### src/rtl/reg8_rr_write_arbiter.sv
// reg8_rr_write_arbiter
// Round-robin write arbiter in front of a shared W-bit data register.
// Each cycle one valid requester is granted (one-hot, combinational req_ready).
// The granted data is loaded into q on the next rising edge, and the write is
// reported through q_owner, q_wr and wr_count.
//
// Optional feature macro: LOCK_EN
//   defined   : a requester granted with req_lock=1 keeps the grant while it
//               stays valid. Locked grants do not advance the round-robin pointer.
//   undefined : pure round-robin. req_lock is accepted but ignored.
module reg8_rr_write_arbiter #(
  parameter int N     = 4,
  parameter int W     = 8,
  parameter int CNT_W = 8
) (
  input  logic             clk,
  input  logic             resetn,
  input  logic             hold,
  input  logic [N-1:0]     req_valid,
  input  logic [N*W-1:0]   req_data,
  input  logic [N-1:0]     req_lock,
  output logic [N-1:0]     req_ready,
  output logic [W-1:0]     q,
  output logic [2:0]       q_owner,
  output logic             q_wr,
  output logic [CNT_W-1:0] wr_count
);

  // Requester indices are kept 3 bits wide everywhere, which covers N up to 8.
  logic [2:0]       r_rr_ptr;
  logic             r_lock_active;

  logic [2*N-1:0]   w_dbl_valid;
  logic [2:0]       w_rr_pos;
  logic [3:0]       w_rr_sum;
  logic [2:0]       w_rr_g;
  logic [2:0]       w_g;
  logic [2:0]       w_next_ptr;
  logic             w_any_valid;
  logic             w_owner_valid;
  logic             w_lock_hit;
  logic             w_grant;
  logic             w_grant_lock;
  logic [W-1:0]     w_data;
  logic [N-1:0]     w_one;

  assign w_one = {{(N-1){1'b0}}, 1'b1};

  // Round-robin pick: rotate the valid vector so rr_ptr lands at bit 0, then
  // take the lowest set bit and map the offset back to a requester index.
  always_comb begin
    w_dbl_valid = {req_valid, req_valid} >> r_rr_ptr;
    w_rr_pos    = '0;
    for (int k = N - 1; k >= 0; k--) begin
      if (w_dbl_valid[k]) w_rr_pos = 3'(k);
    end
    w_rr_sum = {1'b0, r_rr_ptr} + {1'b0, w_rr_pos};
    if (w_rr_sum >= 4'(N)) w_rr_sum = w_rr_sum - 4'(N);
    w_rr_g = w_rr_sum[2:0];
  end

  // Final grant decision, including the optional lock override.
  always_comb begin
    w_any_valid   = |req_valid;
    w_owner_valid = |(req_valid & (w_one << q_owner));
`ifdef LOCK_EN
    w_lock_hit    = r_lock_active & w_owner_valid;
`else
    w_lock_hit    = 1'b0;
`endif
    w_grant       = resetn & ~hold & w_any_valid;
    w_g           = w_lock_hit ? q_owner : w_rr_g;
    req_ready     = w_grant ? (w_one << w_g) : '0;
    w_next_ptr    = (w_g == 3'(N - 1)) ? 3'd0 : (w_g + 3'd1);
  end

`ifdef LOCK_EN
  assign w_grant_lock = |(req_lock & req_ready);
`else
  // The lock request has no effect in this build; the port is kept for a
  // uniform interface across both configurations.
  logic w_unused_lock;
  assign w_unused_lock = |req_lock;
  assign w_grant_lock  = 1'b0;
`endif

  // Mux out the granted requester's data; other requesters' data is never looked at.
  always_comb begin
    w_data = '0;
    for (int i = 0; i < N; i++) begin
      if (w_g == 3'(i)) w_data = req_data[i*W +: W];
    end
  end

  // Shared register, write reporting, round-robin pointer and lock state.
  always_ff @(posedge clk or negedge resetn) begin
    if (!resetn) begin
      q             <= '0;
      q_owner       <= '0;
      q_wr          <= 1'b0;
      wr_count      <= '0;
      r_rr_ptr      <= '0;
      r_lock_active <= 1'b0;
    end else begin
      q_wr <= w_grant;
      if (w_grant) begin
        q             <= w_data;
        q_owner       <= w_g;
        wr_count      <= wr_count + 1'b1;
        r_lock_active <= w_grant_lock;
        if (!w_lock_hit) r_rr_ptr <= w_next_ptr;
      end else if (!hold) begin
        // Nothing is valid, so any held lock has lost its owner.
        r_lock_active <= 1'b0;
      end
    end
  end

endmodule
### config.mk
export PLATFORM = ihp-sg13g2
export DESIGN_NAME = reg8_rr_write_arbiter
export DESIGN_NICKNAME = d
export VERILOG_FILES = /design/src/rtl/reg8_rr_write_arbiter.sv
export SDC_FILE = /design/constraint.sdc
export NUM_CORES = 1
export LEC_CHECK = 0
export ABC_AREA = 1
export BUFFER_PORTS_ARGS = -buffer_cell sg13g2_buf_4
export CAP_MARGIN = 20
export CORE_MARGIN = 25
export CORE_UTILIZATION = 55
export CTS_BUF_LIST = sg13g2_buf_8
export CTS_CLUSTER_DIAMETER = 200
export DETAILED_ROUTE_END_ITERATION = 10
export PLACE_DENSITY = 0.94
export SYNTH_ARGS = -nofsm -noshare
export SYNTH_HDL_FRONTEND = slang
export SYNTH_SLANG_ARGS = --single-unit
### constraint.sdc
create_clock -name clk -period 2.6 [get_ports clk]
set_clock_uncertainty 0.05 [all_clocks]
set_input_delay 0.52 -clock clk [delete_from_list [all_inputs] [get_ports clk]]
set_output_delay 0.52 -clock clk [all_outputs]
set_load 0.1 [all_outputs]
==> results of run 1 <==
## worst min-delay path by stage
| stage | cells past startpoint | start | to | slack, ps |
|---|---|---|---|---|
| floorplan | 2 | r_rr_ptr[0] | r_rr_ptr[0] | 300 |
| global placement | 1 | wr_count[7] | wr_count[7] | 220 |
| detailed placement | 1 | wr_count[7] | wr_count[7] | 230 |
| CTS | 1 | wr_count[7] | wr_count[7] | 260 |
| global route | 1 | wr_count[7] | wr_count[7] | 260 |
| finish | 1 | wr_count[7] | wr_count[7] | 260 |
## routing by layer
layer,part of all wire,global-route usage
Metal2,0.51,0.160
Metal3,0.47,0.108
Metal4,0.021,0.000332
Metal5,0,0
## worst register-to-register path, stage by stage (launching register included)
cell and delay (ps):
dfrbpq_1 260, inv_4 70, nand2_1 50, nand2_1 80, o21ai_1 130, nand3_1 200
nand2_2 90, buf_1 140, buf_1 180, buf_1 180, nor3_1 70, nor2_1 80
nand2_1 70, nor2_1 70, nor2b_1 40
## report_power, final
part / switching (uW) / total (uW) / internal [uW]
clock network: 79.9 / 225 / 145
logic: 930 / 1360 / 425
registers: 75.9 / 694 / 618
total: 1090 / 2270 / 1190
## cells by family (layout without fill, tap and decap cells)
| group | Yosys count | after routing | synth area share |
|---|---|---|---|
| and+or+nand+nor | 137 | 137 | 0.438 |
| AOI/OAI and AO/OA | 6 | 6 | 0.0222 |
| buffers and inverters | 35 | 108 | 0.106 |
| other | 1 | 1 | 0.00277 |
| DFF | 21 | 21 | 0.393 |
| xor gates and xnor gates | 7 | 7 | 0.0388 |
## flip-flops by register name, summed over array words and instances (netlist names)
| register | flops |
|---|---|
| q | 8 |
| wr_count | 8 |
| q_owner | 2 |
| r_rr_ptr | 2 |
| q_wr | 1 |
## cell usage in the layout (no fill, tap or decap)
cell type   n
buf_4      61
inv_2       1
inv_4       1
buf_1      14
a21o_1      1
xor2_1      3
nand3_1    26
buf_8       5
xnor2_1     4
a21oi_1     3
nand2b_1    8
nand3b_1    2
nor2b_1    12
and3_1      1
nor2b_2     1
tielo       1
o21ai_1     2
nor3_1     16
nand2_2     5
inv_1      26
nor2_1     22
nand2_1    44
dfrbpq_1   21
## synth_stat cells
cell type and number:
tielo 1, nand3_1 26, nor3_1 16, xnor2_1 4
nor2_1 22, buf_2 3, nand3b_1 2, nor2b_2 1
a21oi_1 3, xor2_1 3, nand2_1 44, buf_4 1
inv_2 1, o21ai_1 2, and3_1 1, inv_4 1
nand2_2 5, nand2b_1 8, dfrbpq_1 21, buf_8 3
nor2b_1 12, buf_1 3, a21o_1 1, inv_1 23
## final cells by class
type                            instances  share of cell area
Timing Repair Buffer                   75               0.274
Clock buffer                            5              0.0327
Clock inverter                          3             0.00453
Multi-Input combinational cell        150               0.362
Inverter                               25              0.0397
Sequential cell                        21               0.285
Tie cell                                1             0.00201
## stage by stage
stage | worst slack (ps) | util
after floorplan | 194 | -
after global placement | 429 | 0.793
after detailed placement | 400 | 0.793
after CTS | 396 | 0.824
after global routing | 225 | 0.824
final | 396 | 0.824
==> results.yml, run 1 <==
clocking:
  path_clk_slew_ps: 30
  cts_setup_buffers: 0
  cts-buffers-inserted: 5
  clock_latency_ps: 140
  cts_tree: "built"
  cts.htree.levels: 2
  clk_root_buffer_cell: "buf_8"
  clockBufferDepth: 2
  cts-resized-gates: 0
  clock_sinks: 21
  hold_buffers: 0
synth:
  syn_area_sq_um: 2620
  synth_area_leader_cell: "dfrbpq_1"
  ys_warn_count: 1
  synth_fp_nets: 250
  syn-instance-count: 207
  avgSynthCellArea_sq_um: 12.7
  synth_cell_types: 24
  seq_area_frac_synth: 0.393
  synth.area.top_cells: "dfrbpq_1 39%, nand2_1 12%, nand3_1 9.0%"
  yosysTopAreaCellShare: 0.393
  ys_seq_elements: 21
routing:
  wl_per_cell_um: 23.1
  wl_metal2_um: 3280
  dr_total_vias: 1461
  first_iter_violations: 56
  drc: 0
  via_per_inst: 5.22
  wl_metal4_um: 133
  drt_pass1_iterations: 4
  metal3WireLength_um: 3050
  detail-route-antenna-nets: 0
  drt_wl_total_um: 6460
final_layout:
  syn_to_final_growth_pct: 37.7
  fin_nets: 322
  fillers: 182
  fin_cells: 280
  antenna_cells: 0
  regArea_sq_um: 1030
  drive_above_1_share: 0.264
  multi_input_area_sq_um: 1310
  fin_area_sq_um: 3610
min_path:
  min_path_type: "reg -> reg"
timing:
  tightestPinTransition_ps: 214
  final_hold_viol_count: 0
  fmax_ghz: 0.454
  period_share: 0.848
  period_minus_slack_ps: 2200
  whs_ps: 259
  setup_viol: 0
  rsz0062_at_grt: "false"
  slew_headroom: 0.915
  fin_tns_setup_ps: 0
  drv_slew: 0
  drv_fanout: 0
setup_path:
  reg2reg_from: "r_rr_ptr[0]"
  timing.critical_path.from: "req_valid[0]"
  r2r_cells: 14
  cp_common_cell: "nand2_1"
  cp_slowest_cell: "nand3_1"
  arrival_ps: 1630
  cp-start-kind: "input pin"
  cpLargestDelayFamily: "simple AND/OR/NAND/NOR gates"
  endpoint: "req_ready[2]"
  worstPathCellList: "buf_4 -> nand2_1 -> nand3_1 -> nand2_2 -> inv_1 -> nand2_1 -> nand2_1 -> nand3_1 -> nand2_1 -> nand2_1 -> nor2b_1 -> nand2_1 -> inv_1 -> buf_4"
  crit_cells: 14
  worstSetupPathType: "in -> out"
  crit_buf_inv: 4
  r2r_slack_ps: 710
  cpPeakStageDelay_ps: 170
  required_ps: 2030
  r2r_end: "q[3]"
  endpoint_kind: "primary output"
  cp_max_fo: 4
floorplan:
  start_util: 0.598
  die-width_um: 119
  dieArea_sq_um: 14200
  n_tap_cell: 0
  core_sq_um: 4380
  die_h_um: 119
  ios: 67
  rows: 17
placed_design:
  dp_cells: 272
  gp_congestion: 0.566
  place_area_sq_um: 3470
  dpl.hpwl_um: 5320
  io_buffers: 61
job:
  maxCapViolCount: 0
power:
  peakVddDrop_uv: 8840
  power.density_nw_per_um2: 630
  p_total_uw: 2270
  leakage_uw: 0.0790
global_routing:
  globalRoute.totalOverflow: 0
  grt_pass1_vias: 1506
  track_usage: 0.0658
  antenna_found_initial: 0
  grt_pass1_wl_um: 10100
  grt_max_degree: 9
outcome:
  outcome: "complete, no violations"
Power figures use the tool's default switching activity.
==> run 2: changes to the inputs <==
--- a/config.mk
+++ b/config.mk
@@ -9,11 +9,11 @@
 export BUFFER_PORTS_ARGS = -buffer_cell sg13g2_buf_4
 export CAP_MARGIN = 20
 export CORE_MARGIN = 25
-export CORE_UTILIZATION = 55
+export CORE_UTILIZATION = 51
 export CTS_BUF_LIST = sg13g2_buf_8
 export CTS_CLUSTER_DIAMETER = 200
 export DETAILED_ROUTE_END_ITERATION = 10
-export PLACE_DENSITY = 0.94
+export PLACE_DENSITY = 0.88
 export SYNTH_ARGS = -nofsm -noshare
 export SYNTH_HDL_FRONTEND = slang
 export SYNTH_SLANG_ARGS = --single-unit
==> constraint.sdc (replaced) <==
create_clock -name clk -period 2.3 [get_ports clk]
set_clock_uncertainty 0.05 [all_clocks]
set_input_delay 0.46 -clock clk [delete_from_list [all_inputs] [get_ports clk]]
set_output_delay 0.46 -clock clk [all_outputs]
set_load 0.1 [all_outputs]
==> run 2 against run 1 <==
  * Via count is 4.3% lower
  * Critical endpoint unchanged
  * Setup slack worse by 180 ps
  * Highest routed layer unchanged
  * Utilization down 7.7 points
  * Largest cell class unchanged
==> results.yml, run 2 (synthesis results as in run 1) <==
outcome:
  outcome: "complete, no violations"
timing:
  slew_headroom: 0.913
  fin_tns_setup_ps: 0
  fmax_ghz: 0.481
  drv_slew: 0
  period_minus_slack_ps: 2080
  setup_viol: 0
  drv_fanout: 0
  period_share: 0.904
  tightestPinTransition_ps: 218
  final_hold_viol_count: 0
  rsz0062_at_grt: "false"
setup_path:
  cp_slowest_cell: "nand3_1"
  cp_common_cell: "nand2_1"
  endpoint_kind: "primary output"
  arrival_ps: 1570
  crit_buf_inv: 4
  cp_max_fo: 4
  required_ps: 1790
  worstPathCellList: "buf_4 -> nand2_1 -> nand3_1 -> nand2_2 -> inv_1 -> nand2_1 -> nand2_1 -> nand3_1 -> nand2_1 -> nand2_1 -> nor2b_1 -> nand2_1 -> inv_1 -> buf_4"
  worstSetupPathType: "in -> out"
  cp-start-kind: "input pin"
  cpLargestDelayFamily: "simple AND/OR/NAND/NOR gates"
  cpPeakStageDelay_ps: 160
power:
  power.density_nw_per_um2: 715
  peakVddDrop_uv: 7840
  leakage_uw: 0.104
clocking:
  clock_sinks: 21
  cts_setup_buffers: 0
  hold_buffers: 0
  path_clk_slew_ps: 30
  clockBufferDepth: 2
  cts_tree: "built"
  cts-buffers-inserted: 5
  cts-resized-gates: 0
  clk_root_buffer_cell: "buf_8"
  clock_latency_ps: 140
  cts.htree.levels: 2
placed_design:
  dpl.hpwl_um: 5290
  gp_congestion: 0.561
  place_area_sq_um: 3470
  io_buffers: 61
floorplan:
  core_sq_um: 4830
  start_util: 0.542
  die-width_um: 122
  n_tap_cell: 0
  die_h_um: 122
  ios: 67
  dieArea_sq_um: 14800
  rows: 18
final_layout:
  fillers: 232
  layout_common_cells: "61 x buf_4, 44 x nand2_1, 26 x inv_1, 26 x nand3_1, 22 x nor2_1"
  reg_top3: "q x8, wr_count x8"
  fin_nets: 322
  antenna_cells: 0
  mostFrequentLayoutCell: "buf_4"
  fin_area_sq_um: 3610
  syn_to_final_growth_pct: 37.7
  drive_above_1_share: 0.264
job:
  maxCapViolCount: 0
global_routing:
  antenna_found_initial: 0
  use_metal4: 0
  metal3_usage: 0.111
  grt_most_used_layer: "Metal2"
  grt_pass1_wl_um: 9730
  metal2_usage: 0.138
  globalRoute.totalOverflow: 0
  grt_max_degree: 9
  track_usage: 0.0616
  grt_pass1_vias: 1580
routing:
  via_per_inst: 4.99
  drt_wl_total_um: 6200
  first_iter_violations: 59
  drt_pass1_iterations: 4
  detail-route-antenna-nets: 0
  drc: 0
  wl_per_cell_um: 22.1
  dr_total_vias: 1398
min_path:
  min_path_type: "reg -> reg"
-- run 2: per-stage QoR --
| step | std cells | power [uW] | utilization | hold slack (ps) | setup slack, ps |
|---|---|---|---|---|---|
| floorplan | 207 | 2020 | - | 296 | 14.4 |
| global placement | 272 | 2290 | 0.718 | 225 | 262 |
| detailed placement | 272 | 2320 | 0.718 | 226 | 213 |
| CTS | 280 | 2590 | 0.746 | 246 | 208 |
| global route | 280 | 2760 | 0.746 | 265 | 7.39 |
| finish | 280 | 2580 | 0.746 | 246 | 220 |
-- run 2: worst paths after layout --
check,startpoint,end,slack [ps],depth (start not counted)
max,req_valid[0],req_ready[2],220,14
min,q_owner[1],q_owner[1],250,2
max reg2reg,r_rr_ptr[0],q[3],450,16
min reg2reg,q_owner[1],q_owner[1],250,2
max in group asynchronous,resetn,wr_count[4],1440,2
min in group asynchronous,resetn,q[7],480,1
-- run 2: final cells by class --
| class | instances | area (sq um) | area share |
|---|---|---|---|
| sequential | 21 | 1030 | 0.285 |
| clock inverter | 3 | 16.3 | 0.00453 |
| multi-input combinational | 150 | 1310 | 0.362 |
| inverter | 25 | 143 | 0.0397 |
| clock buffer | 5 | 118 | 0.0327 |
| timing repair buffer | 75 | 987 | 0.274 |
| tie | 1 | 7.26 | 0.00201 |
-- run 2: power breakdown --
group,internal [uW],switching [uW]
logic,486,1050
clock network,164,95.0
registers,698,80.4
-- run 2: layer usage --
metal   vias to the layer above  wire length, um
Metal1                      807                -
Metal2                      584             3040
Metal3                        7             3140
Metal4                        0               21
Metal5                        -                0
-- run 2: worst register-to-register path, delay by kind of cell, from the launching register on --
| kind | cells | stage delay (ps) |
|---|---|---|
| buf+inv | 4 | 540 |
| simple gates | 12 | 900 |
| flops | 1 | 260 |
==> run 3: changes to the inputs <==
--- a/config.mk
+++ b/config.mk
@@ -5,11 +5,9 @@
 export SDC_FILE = /design/constraint.sdc
 export NUM_CORES = 1
 export LEC_CHECK = 0
-export ABC_AREA = 1
 export BUFFER_PORTS_ARGS = -buffer_cell sg13g2_buf_4
-export CAP_MARGIN = 20
 export CORE_MARGIN = 25
-export CORE_UTILIZATION = 51
+export CORE_UTILIZATION = 49
 export CTS_BUF_LIST = sg13g2_buf_8
 export CTS_CLUSTER_DIAMETER = 200
 export DETAILED_ROUTE_END_ITERATION = 10
==> run 3 against run 2 <==
  * Hold slack lost 6.5 ps
  * Critical endpoint is now req_ready[0]
  * Setup slack gained 210 ps
  * Synthesized cell count shrank 26%
  * Fmax grew 11%
  * Clock-buffer cell count is the same
  * Highest routed layer is now Metal5
==> results.yml, run 3 <==
outcome:
  outcome: "complete, no violations"
clocking:
  clock_latency_ps: 140
  hold_buffers: 0
  cts.htree.levels: 2
  cts_setup_buffers: 0
  clk_root_buffer_cell: "buf_8"
  cts-buffers-inserted: 5
  cts_tree: "built"
  path_clk_slew_ps: 30
  clock_sinks: 21
  clockBufferDepth: 2
  cts-resized-gates: 0
routing:
  first_iter_violations: 107
  drt_pass1_iterations: 4
  detail-route-antenna-nets: 0
  via_per_inst: 6.30
  wl_per_cell_um: 29.7
  dr_total_vias: 1423
  drc: 0
  drt_wl_total_um: 6720
power:
  power.density_nw_per_um2: 488
  peakVddDrop_uv: 5890
  leakage_uw: 0.0964
  p_total_uw: 1630
synth:
  synth_most_common_cell: "dfrbpq_1"
  seq_area_frac_synth: 0.438
  synth_area_leader_cell: "dfrbpq_1"
  avgSynthCellArea_sq_um: 15.3
  syn-instance-count: 154
  synth_cell_types: 28
  ys_seq_elements: 21
  yosysTopAreaCellShare: 0.438
  synth_fp_nets: 197
  yosys-top-cells-count: "21 x dfrbpq_1, 19 x a22oi_1, 12 x inv_1, 12 x nor2b_1, 11 x o21ai_1"
  syn_area_sq_um: 2350
  ys.flop_type: "dfrbpq_1"
  ys_warn_count: 1
  synth.area.top_cells: "dfrbpq_1 44%, a22oi_1 8.8%, a221oi_1 5.6%"
setup_path:
  required_ps: 1790
  arrival_ps: 1360
  worstSetupPathType: "in -> out"
  cp-start-kind: "input pin"
  r2r_slack_ps: 870
  endpoint_kind: "primary output"
  r2r_end: "q[4]"
  cp_max_fo: 8
  reg2reg_from: "r_rr_ptr[0]"
  r2r_cells: 7
timing:
  slew_headroom: 0.834
  tightestPinTransition_ps: 416
  drv_fanout: 0
  rsz0062_at_grt: "false"
  whs_ps: 239
  setup_viol: 0
  fin_tns_setup_ps: 0
  drv_slew: 0
  final_hold_viol_count: 0
  period_share: 0.811
  fmax_ghz: 0.536
  period_minus_slack_ps: 1870
floorplan:
  ios: 67
  die-width_um: 119
  core_sq_um: 4410
  rows: 17
  start_util: 0.533
  die_h_um: 119
  dieArea_sq_um: 14200
  n_tap_cell: 0
min_path:
  min_to: "q_owner[1]"
  whs_path_depth: 2
  min_path_type: "reg -> reg"
  hold_start: "q_owner[1]"
final_layout:
  fillers: 189
  layout_common_cells: "61 x buf_4, 21 x dfrbpq_1, 19 x a22oi_1"
  drive_above_1_share: 0.301
  mostFrequentLayoutCell: "buf_4"
  fin_nets: 268
  reg_top3: "q x8, wr_count x8"
  fin_cells: 226
  syn_to_final_growth_pct: 42.6
  antenna_cells: 0
placed_design:
  io_buffers: 61
  dpl.hpwl_um: 5700
  dp_cells: 218
  gp_congestion: 0.537
global_routing:
  antenna_found_initial: 0
  grt_pass1_vias: 1420
  track_usage: 0.0669
  grt_max_degree: 9
  grt_pass1_wl_um: 10200
  globalRoute.totalOverflow: 0
job:
  maxCapViolCount: 0
==> run 3: final cells by class <==
type	instances	area, sq um	share of cell area
tie cells	1	7.26	0.00217
inverters	13	76.2	0.0227
multi-input cells	106	1100	0.329
clock buffers	5	118	0.0352
clock inverters	3	16.3	0.00487
repair buffers	77	1000	0.299
flip-flops and latches	21	1030	0.307
==> run 3: worst max path at each step <==
stage | cells after the start | to | from | slack, ps
3_3_place_gp | 7 | req_ready[3] | req_valid[0] | 470
2_1_floorplan | 6 | req_ready[3] | req_valid[1] | 210
5_1_grt | 7 | req_ready[3] | req_valid[0] | 350
3_5_place_dp | 7 | req_ready[0] | req_valid[1] | 460
6_report | 7 | req_ready[0] | req_valid[1] | 430
4_1_cts | 7 | req_ready[0] | req_valid[1] | 450
==> run 3: kinds of logic (layout without fill, tap and decap cells) <==
| family | count (synthesis) | after routing | share of synthesized area |
|---|---|---|---|
| and+or+nand+nor | 50 | 50 | 0.195 |
| xor gates and xnor gates | 8 | 8 | 0.0494 |
| buffers and inverters | 26 | 98 | 0.0896 |
| AOI/OAI and AO/OA | 48 | 48 | 0.225 |
| other | 1 | 1 | 0.00309 |
| DFF | 21 | 21 | 0.438 |
==> run 3: where the power goes <==
part | internal [uW] | total, uW | switching, uW
logic | 209 | 697 | 488
clock network | 164 | 261 | 96.8
registers | 623 | 676 | 52.8
total | 996 | 1630 | 638
==> run 3: per-stage QoR <==
step / setup slack, ps / area [sq um] / utilization
floorplan: 207 / 2350 / -
global placement: 474 / 3220 / 0.729
detailed placement: 458 / 3220 / 0.729
CTS: 446 / 3350 / 0.760
global route: 347 / 3350 / 0.760
finish: 435 / 3350 / 0.760
==> run 3: per-layer routing <==
layer | share of wire | GRT usage | vias up | wire, um
Metal5 | 0.00015 | 0 | - | 1
Metal4 | 0.060 | 0.00198 | 2 | 403
Metal3 | 0.40 | 0.0920 | 70 | 2660
Metal2 | 0.54 | 0.185 | 650 | 3660
Metal1 | - | - | 701 | -
==> run 3: worst max-delay path, stage by stage <==
cell     delay [ps]
buf_4            60
buf_1           140
nor3_1          150
a22oi_1          90
o21ai_1         140
and2_1          150
buf_4           160
